$ cat config.mk
export PLATFORM = ihp-sg13g2
export DESIGN_NAME = qpu_tiq_timer
export DESIGN_NICKNAME = d
export VERILOG_FILES = /design/src/rtl/qpu_tiq_timer.sv
export SDC_FILE = /design/constraint.sdc
export NUM_CORES = 1
export LEC_CHECK = 0
export ABC_AREA = 1
export BUFFER_PORTS_ARGS = -buffer_cell sg13g2_buf_2
export CORE_ASPECT_RATIO = 1.5
export CORE_MARGIN = 24
export CORE_UTILIZATION = 54
export DETAILED_ROUTE_END_ITERATION = 12
export GPL_ROUTABILITY_DRIVEN = 0
export GPL_TIMING_DRIVEN = 0
export PLACE_DENSITY = 0.83
export SYNTH_ARGS = -nofsm -noshare
export SYNTH_HDL_FRONTEND = slang
export SYNTH_SLANG_ARGS = --single-unit
$ cat constraint.sdc
create_clock -name clk -period 2.4 [get_ports clk]
set_input_delay 0.12 -clock clk [delete_from_list [all_inputs] [get_ports clk]]
set_output_delay 0.12 -clock clk [all_outputs]
set_load 0.005 [all_outputs]
$ cat src/rtl/qpu_tiq_timer.sv
// Timing-instruction queue feeding an in-order countdown timer, plus the free-running QPU timestamp.
// Each buffered interval is counted down and then presented as a timepoint valid/ready handshake.
module qpu_tiq_timer #(
    parameter int unsigned TIME_WIDTH = 32,
    parameter int unsigned DEPTH      = 4,
    parameter int unsigned CNT_W      = $clog2(DEPTH + 1)
) (
    input  logic                  clk,
    input  logic                  rst,
    input  logic                  tiq_flush,
    input  logic                  tiq_wbck_ena,
    output logic                  tiq_wbck_ready,
    input  logic [TIME_WIDTH-1:0] tiq_wbck_data,
    input  logic                  tmr_ena,
    output logic                  tmr_fire_valid,
    input  logic                  tmr_fire_ready,
    output logic [CNT_W-1:0]      tiq_count,
    output logic                  tiq_empty,
    output logic [TIME_WIDTH-1:0] tmr_clk
);

    localparam int unsigned PTR_W = $clog2(DEPTH);

    typedef enum logic [1:0] {
        IDLE  = 2'd0,
        COUNT = 2'd1,
        FIRE  = 2'd2
    } state_t;

    state_t                state;
    state_t                state_nxt;
    logic [TIME_WIDTH-1:0] cnt;
    logic [TIME_WIDTH-1:0] cnt_nxt;
    logic [TIME_WIDTH-1:0] mem [DEPTH];
    logic [PTR_W-1:0]      wr_ptr;
    logic [PTR_W-1:0]      rd_ptr;
    logic [TIME_WIDTH-1:0] head;
    logic                  push;
    logic                  pop;
    logic                  can_pop;

    // Flow control decodes straight from registered occupancy, so a same-cycle pop never frees a slot.
    assign tiq_wbck_ready = (tiq_count != CNT_W'(DEPTH));
    assign tiq_empty      = (tiq_count == '0);
    assign tmr_fire_valid = (state == FIRE);
    assign head           = mem[rd_ptr];
    assign push           = tiq_wbck_ena && tiq_wbck_ready && !tiq_flush;
    assign can_pop        = tmr_ena && !tiq_empty;

    // Next-state: pop is only legal from IDLE or on a FIRE handshake; flush overrides everything.
    always_comb begin
        state_nxt = state;
        cnt_nxt   = cnt;
        pop       = 1'b0;
        case (state)
            IDLE: begin
                pop = can_pop;
            end
            COUNT: begin
                if (tmr_ena) begin
                    if (cnt == '0) begin
                        state_nxt = FIRE;
                    end else begin
                        cnt_nxt = cnt - TIME_WIDTH'(1);
                    end
                end
            end
            FIRE: begin
                if (tmr_fire_ready) begin
                    state_nxt = IDLE;
                    pop       = can_pop;
                end
            end
            default: begin
                state_nxt = IDLE;
            end
        endcase
        // Loading D-1 gives a fire exactly D+1 cycles after the pop.
        if (pop) begin
            if (head == '0) begin
                state_nxt = FIRE;
            end else begin
                state_nxt = COUNT;
                cnt_nxt   = head - TIME_WIDTH'(1);
            end
        end
        if (tiq_flush) begin
            state_nxt = IDLE;
            cnt_nxt   = '0;
            pop       = 1'b0;
        end
    end

    always_ff @(posedge clk or posedge rst) begin
        if (rst) begin
            state     <= IDLE;
            cnt       <= '0;
            wr_ptr    <= '0;
            rd_ptr    <= '0;
            tiq_count <= '0;
            tmr_clk   <= '0;
        end else begin
            state <= state_nxt;
            cnt   <= cnt_nxt;
            if (tmr_ena) begin
                tmr_clk <= tmr_clk + TIME_WIDTH'(1);
            end
            if (tiq_flush) begin
                wr_ptr    <= '0;
                rd_ptr    <= '0;
                tiq_count <= '0;
            end else begin
                if (push) begin
                    wr_ptr <= wr_ptr + PTR_W'(1);
                end
                if (pop) begin
                    rd_ptr <= rd_ptr + PTR_W'(1);
                end
                case ({push, pop})
                    2'b10:   tiq_count <= tiq_count + CNT_W'(1);
                    2'b01:   tiq_count <= tiq_count - CNT_W'(1);
                    default: tiq_count <= tiq_count;
                endcase
            end
        end
    end

    // Payload storage needs no reset; occupancy guards every read.
    always_ff @(posedge clk) begin
        if (push) begin
            mem[wr_ptr] <= tiq_wbck_data;
        end
    end

endmodule

* Word-level counts from Yosys, hierarchy flattened
Memories as Yosys holds them, arrays and structs flattened.
Index checks and enable logic that the tools add are counted.
** Cells by class
- Mux-type cells :: 24
- Add/sub/neg operators :: 7
- Equal/unequal tests :: 9
- Reductions and logical operators :: 13
** Operators with widths (number)
- two-way mux 32 bit :: 6
- zero test 32 bit :: 2
- subtractor 32 x 1 -> 32 bit, second input constant :: 2
- adder 32 x 1 -> 32 bit, second input constant :: 1
- two-way mux 2 bit :: 10
- inequality test 4 bit, second input constant :: 2
- inequality test 3 bit, second input constant :: 2
- case mux 2 bit (3 select lines) :: 1
- case mux 3 bit (2 select lines) :: 1
- adder 2 x 1 -> 2 bit, second input constant :: 2
- equality test 2 x 1 -> 1 bit, second input constant :: 2
- equality test 2 bit, second input constant :: 2
- two-way mux 1 bit :: 4
- inequality test 4 x 2 -> 1 bit, second input constant :: 1
- AND reduction 4 bit :: 1
- nonzero test 2 bit :: 2
- adder 3 x 1 -> 3 bit, second input constant :: 1
- logical AND 1 bit :: 3
- zero test 3 bit :: 1
- two-way mux 3 bit :: 1
- nonzero test 3 bit :: 1
- subtractor 3 x 1 -> 3 bit, second input constant :: 1
- zero test 1 bit :: 2
- zero test 2 bit :: 1
- case mux 1 bit (2 select lines) :: 1
** Word-level totals
- Flip-flop bits (word level) :: 73
- Output and inout port bits :: 38
- Logic and storage cells :: 60
- Bits in writable memories :: 128
- Input port bits :: 38
- Memories kept :: 1
** Memory list
- mem :: words 4, width 32, read ports 1, clocked after Yosys merged registers in 0, wr ports 1, RTL line 34 : logic [TIME_WIDTH-1:0] mem [DEPTH];

* Depth between registers and ports, before layout
- Depth after elaboration :: 9
- Mapped depth :: 26
- Depth with buffers taken out :: 24

* Worst setup path after synthesis
Ideal clock, no wire load.
- Path kind :: reg2reg
- Start :: reg rd_ptr[0]
- End :: reg cnt[31]
- Arrival :: 2.263 ns
- Library setup time :: 0.120 ns
- Path buffers :: 5
- Setup slack :: 0.017 ns
- Stages on the path, launching flop included :: 21
- Data required time :: 2.280 ns
- Period minus slack after synthesis :: 2.383 ns
- Path through :: dfrbpq_1 buf_8 inv_4 buf_8 nand2_1 nand3_1 and2_2 nor3_2 nand4_1 nor3_2 nand4_1 nor3_2 nand4_1 buf_4 nor3_2 nand4_1 nand2_2 buf_8 buf_16 nand4_1 nand2b_1
** Between the ends
- Longest elaborated chain between the ends :: 5
- Elaborated cells between the ends (all ways) :: 6
- Those cells by class :: add/sub: 1; mux: 3; reduce/logical: 1; memory: 1
** Ends and longest elaborated chain
- from (decl) :: RTL line 36 : logic [PTR_W-1:0] rd_ptr;
- from (signal assigned) :: RTL line 117 : rd_ptr <= rd_ptr + PTR_W'(1);
- memory (4 x 32 bit) (*)
- subtractor 32 x 1 -> 32 bit or zero test 32 bit (tied branches) :: RTL line 84, 80
- two-way mux 32 bit (*) :: RTL line 80 : if (head == '0) begin
- two-way mux 32 bit (*) :: RTL line 79 : if (pop) begin
- two-way mux 32 bit (*) :: RTL line 87 : if (tiq_flush) begin
- via cnt_nxt[31] :: RTL line 33 : logic [TIME_WIDTH-1:0] cnt_nxt;
- to (signal assigned) :: RTL line 104 : cnt <= cnt_nxt;
- to (decl) :: RTL line 32 : logic [TIME_WIDTH-1:0] cnt;
The timed path passes the listed nets; every way through them passes the cells marked *.
A chain may end at the register's enable or synchronous reset.

* Worst setup path in the final report
Same ends and word-level chain as after synthesis.

==> results.cfg <==
[layout]
fin_nets = 1694
drive_above_1_share_pct = 14.8
layout_commonest_cell = nand2_1
diodes = 0
flow.area_growth_from_synthesis_pct = 30.8
mostFrequentLayoutCells = nand2_1 (256), buf_1 (229), dfrbpq_1 (198)
postLayoutCoreUtil_pct = 72.1

[floorplan]
tapcell.inserted = 0
start_util_pct = 55.1
die_w_um = 200
design.die.area_mm2 = 0.0551
core_area_mm2 = 0.0338
design.portCount = 76
fp.dieH_um = 276
std_cell_rows = 59

[routing]
route.final.wire_length_mm = 46.7
wl_per_cell_um = 28.2
antenna_violating_nets_post_route = 0
viasPerCell = 6.22
drc = 0
drt-pass1-iter-count = 5
metal2Wirelength_mm = 23.7
route.metal4.wl_mm = 6.26
route.vias.total = 10300
drt_iter0_drc = 845
sum_of_metal3_wire_segment_lengths_after_detailed_routing_mm = 16.8

[timing]
timing.final.hold_violations = 0
relSlewSlack_pct = 87.2
timing.final.max_slew_violations = 0
clock_skews_ns = 0.0175
post-route-min-period_ns = 2.91
fanout_violations = 0
finalSetupViolCount = 34
setup_slack_ns = -0.509
final.period_utilization_pct = 121
hold_slack_ns = 0.0549
achievable-frequency_mhz = 344
worstMarginPinSlew_ns = 0.320
grt_setup_unrepaired = true

[global_route]
antenna_found_initial = 0
gr_util_all_layers_pct = 10.4
pin_count_of_the_biggest_net_entering_global_routing = 9
global_route_wire_length_before_repair_mm = 66.8
global_route.overflow_total = 0
grt_pass1_vias = 9640

[worst_hold_path]
min_from = tiq_wbck_data[5]
min_to = mem[3][5]
hold_class = in -> reg
timing.hold.worst_path_depth = 3

[worst_setup_path]
timing.reg2reg.worst_path_depth = 25
wp_data_arrival_ns = 3.09
cell_with_the_largest_stage_delay_on_the_worst_path = dfrbpq_2
critical_path.top_delay_family = buffers and inverters
crit_path_start_kind = flop
reg2reg_setup_slack_ns = -0.51
critical_path.reg2reg.startpoint = rd_ptr[0]
worst-path-max-fanout = 8
worst_setup_path_end_kind = flop
worst-endpoint-required_ns = 2.58
critical_path_buf_inv_count = 14
worstSetupPathType = reg -> reg
cp_slowest_stage_delay_ns = 0.23
worstReg2RegEnd = cnt[31]

[power]
cellLeakagePower_nw = 797
vdd_drop_max_mv = 10.5
p_total_mw = 13.9
power.density_mw_per_mm2 = 568

[placement]
io_buffers = 73
place_hpwl_mm = 29.5

[outcome]
status = finished with violations
failing_checks = negative setup slack

[synthesis]
ys_types = 33
synth_cells = 1204
synth.yosys.warnings = 1
postSynth.topFlopCell = dfrbpq_1
postSynthAreaPerCell_um2 = 15.5
synth_sequential_area_ratio_pct = 52.8
ys_ff_latch = 201
mappedNetlistArea_mm2 = 0.0187

[clock_tree]
cts-htree-levels = 2
cts_root_buffer = buf_8
cts_hold_buffers = 0
tritoncts.num_buffers = 31
clkTransAtPathRegs_ns = 0.03
cts_max_path_buffers = 3
clock-sinks = 201
clkLatencyLatePin_ns = 0.31
cts_tree = done

[job]
maxCapViolations = 0
cell families after synthesis:
logic type / Yosys count / synth area share (%)
AO/OA/AOI/OAI: 303 / 15.5
AND/OR/NAND/NOR: 476 / 20.6
flip-flops: 201 / 52.8
multiplexers: 2 / 0.195
buffers and inverters: 170 / 6.94
other: 1 / 0.0389
XOR/XNOR: 51 / 3.97
how the worst max path moves through the flow:
stage	startpoint	endpoint	slack, ns	cells past startpoint
detailed placement	rd_ptr[0]	cnt[17]	-1.83	25
global route	rd_ptr[0]	cnt[31]	-0.69	22
CTS	rd_ptr[0]	cnt[21]	-0.28	22
floorplan	rd_ptr[0]	cnt[31]	0.02	20
finish	rd_ptr[0]	cnt[31]	-0.51	25
global placement	rd_ptr[0]	cnt[31]	-0.48	18
worst register-to-register path, stage by stage, from the launching register on:
cell      delay, ns
dfrbpq_2       0.23
buf_8          0.10
buf_16         0.08
buf_16         0.08
buf_16         0.07
buf_8          0.07
buf_8          0.08
buf_8          0.08
buf_16         0.08
a21o_1         0.11
a21oi_1        0.08
a21o_2         0.12
nand2_1        0.08
inv_1          0.08
nand2_1        0.09
inv_1          0.09
nand4_1        0.23
nor3_2         0.15
nand4_1        0.19
nand2_2        0.13
buf_8          0.11
buf_16         0.08
buf_16         0.07
buf_8          0.06
nand4_1        0.14
nand2b_1       0.09
power by group:
group	total [mW]	switching (mW)	internal, mW
clock	2.89	0.992	1.90
combinational	4.55	2.37	2.19
sequential	6.42	0.422	6.00
total	13.9	3.78	10.1
registers in the layout (all words and copies together), names as in the netlist:
| register | flops |
|---|---|
| tiq_count | 3 |
| mem | 128 |
| wr_ptr | 2 |
| rd_ptr | 2 |
| state | 2 |
| tmr_clk | 32 |
| cnt | 32 |
cells in the mapped netlist (9+ instances only):
master    count  area (um2)
nor2_1       60         435
nand2b_1     10        90.7
a21o_1       33         419
nand3_1      44         399
a21oi_1      74         671
xnor2_1      30         435
buf_1        52         377
nor3_1       16         145
nor2b_1      32         290
nand2_1     268        1950
xor2_1       21         305
o21ai_1     188        1710
dfrbpq_1    201        9850
nand4_1       9        98.0
inv_1        97         528
metal layers:
metal | global-route usage (%) | vias to the layer above | part of all wire [%]
Metal1 | - | 4895 | -
Metal2 | 28.4 | 4658 | 51
Metal3 | 13.3 | 756 | 36
Metal4 | 1.40 | 0 | 13
Metal5 | 0 | - | 0
repair_timing:
| action | in CTS | in global routing |
|---|---|---|
| setup endpoints to repair | 36 | 34 |
| setup buffers | 126 | 48 |
| gates resized for setup | 114 | 54 |
| pin swaps | 40 | 47 |
area by class of cell:
type | count | area, um2
Clock buffer | 34 | 1430
Buffer | 67 | 865
Sequential cell | 201 | 9850
Fill cell | 1398 | 9430
Timing Repair Buffer | 294 | 3020
Tie cell | 128 | 929
Inverter | 101 | 575
Multi-Input combinational cell | 832 | 7710
Clock inverter | 1 | 5.44
stage by stage:
step	area, um2	TNS, ns	setup WS [ns]	cells
global placement	20200	-14.77	-0.476	1404
global route	24400	-19.19	-0.687	1658
floorplan	19600	0	0.0170	1331
finish	24400	-13.26	-0.509	1658
CTS	23800	-7.57	-0.275	1630
detailed placement	20800	-53.82	-1.83	1480
(Power assumes the default switching activity.)
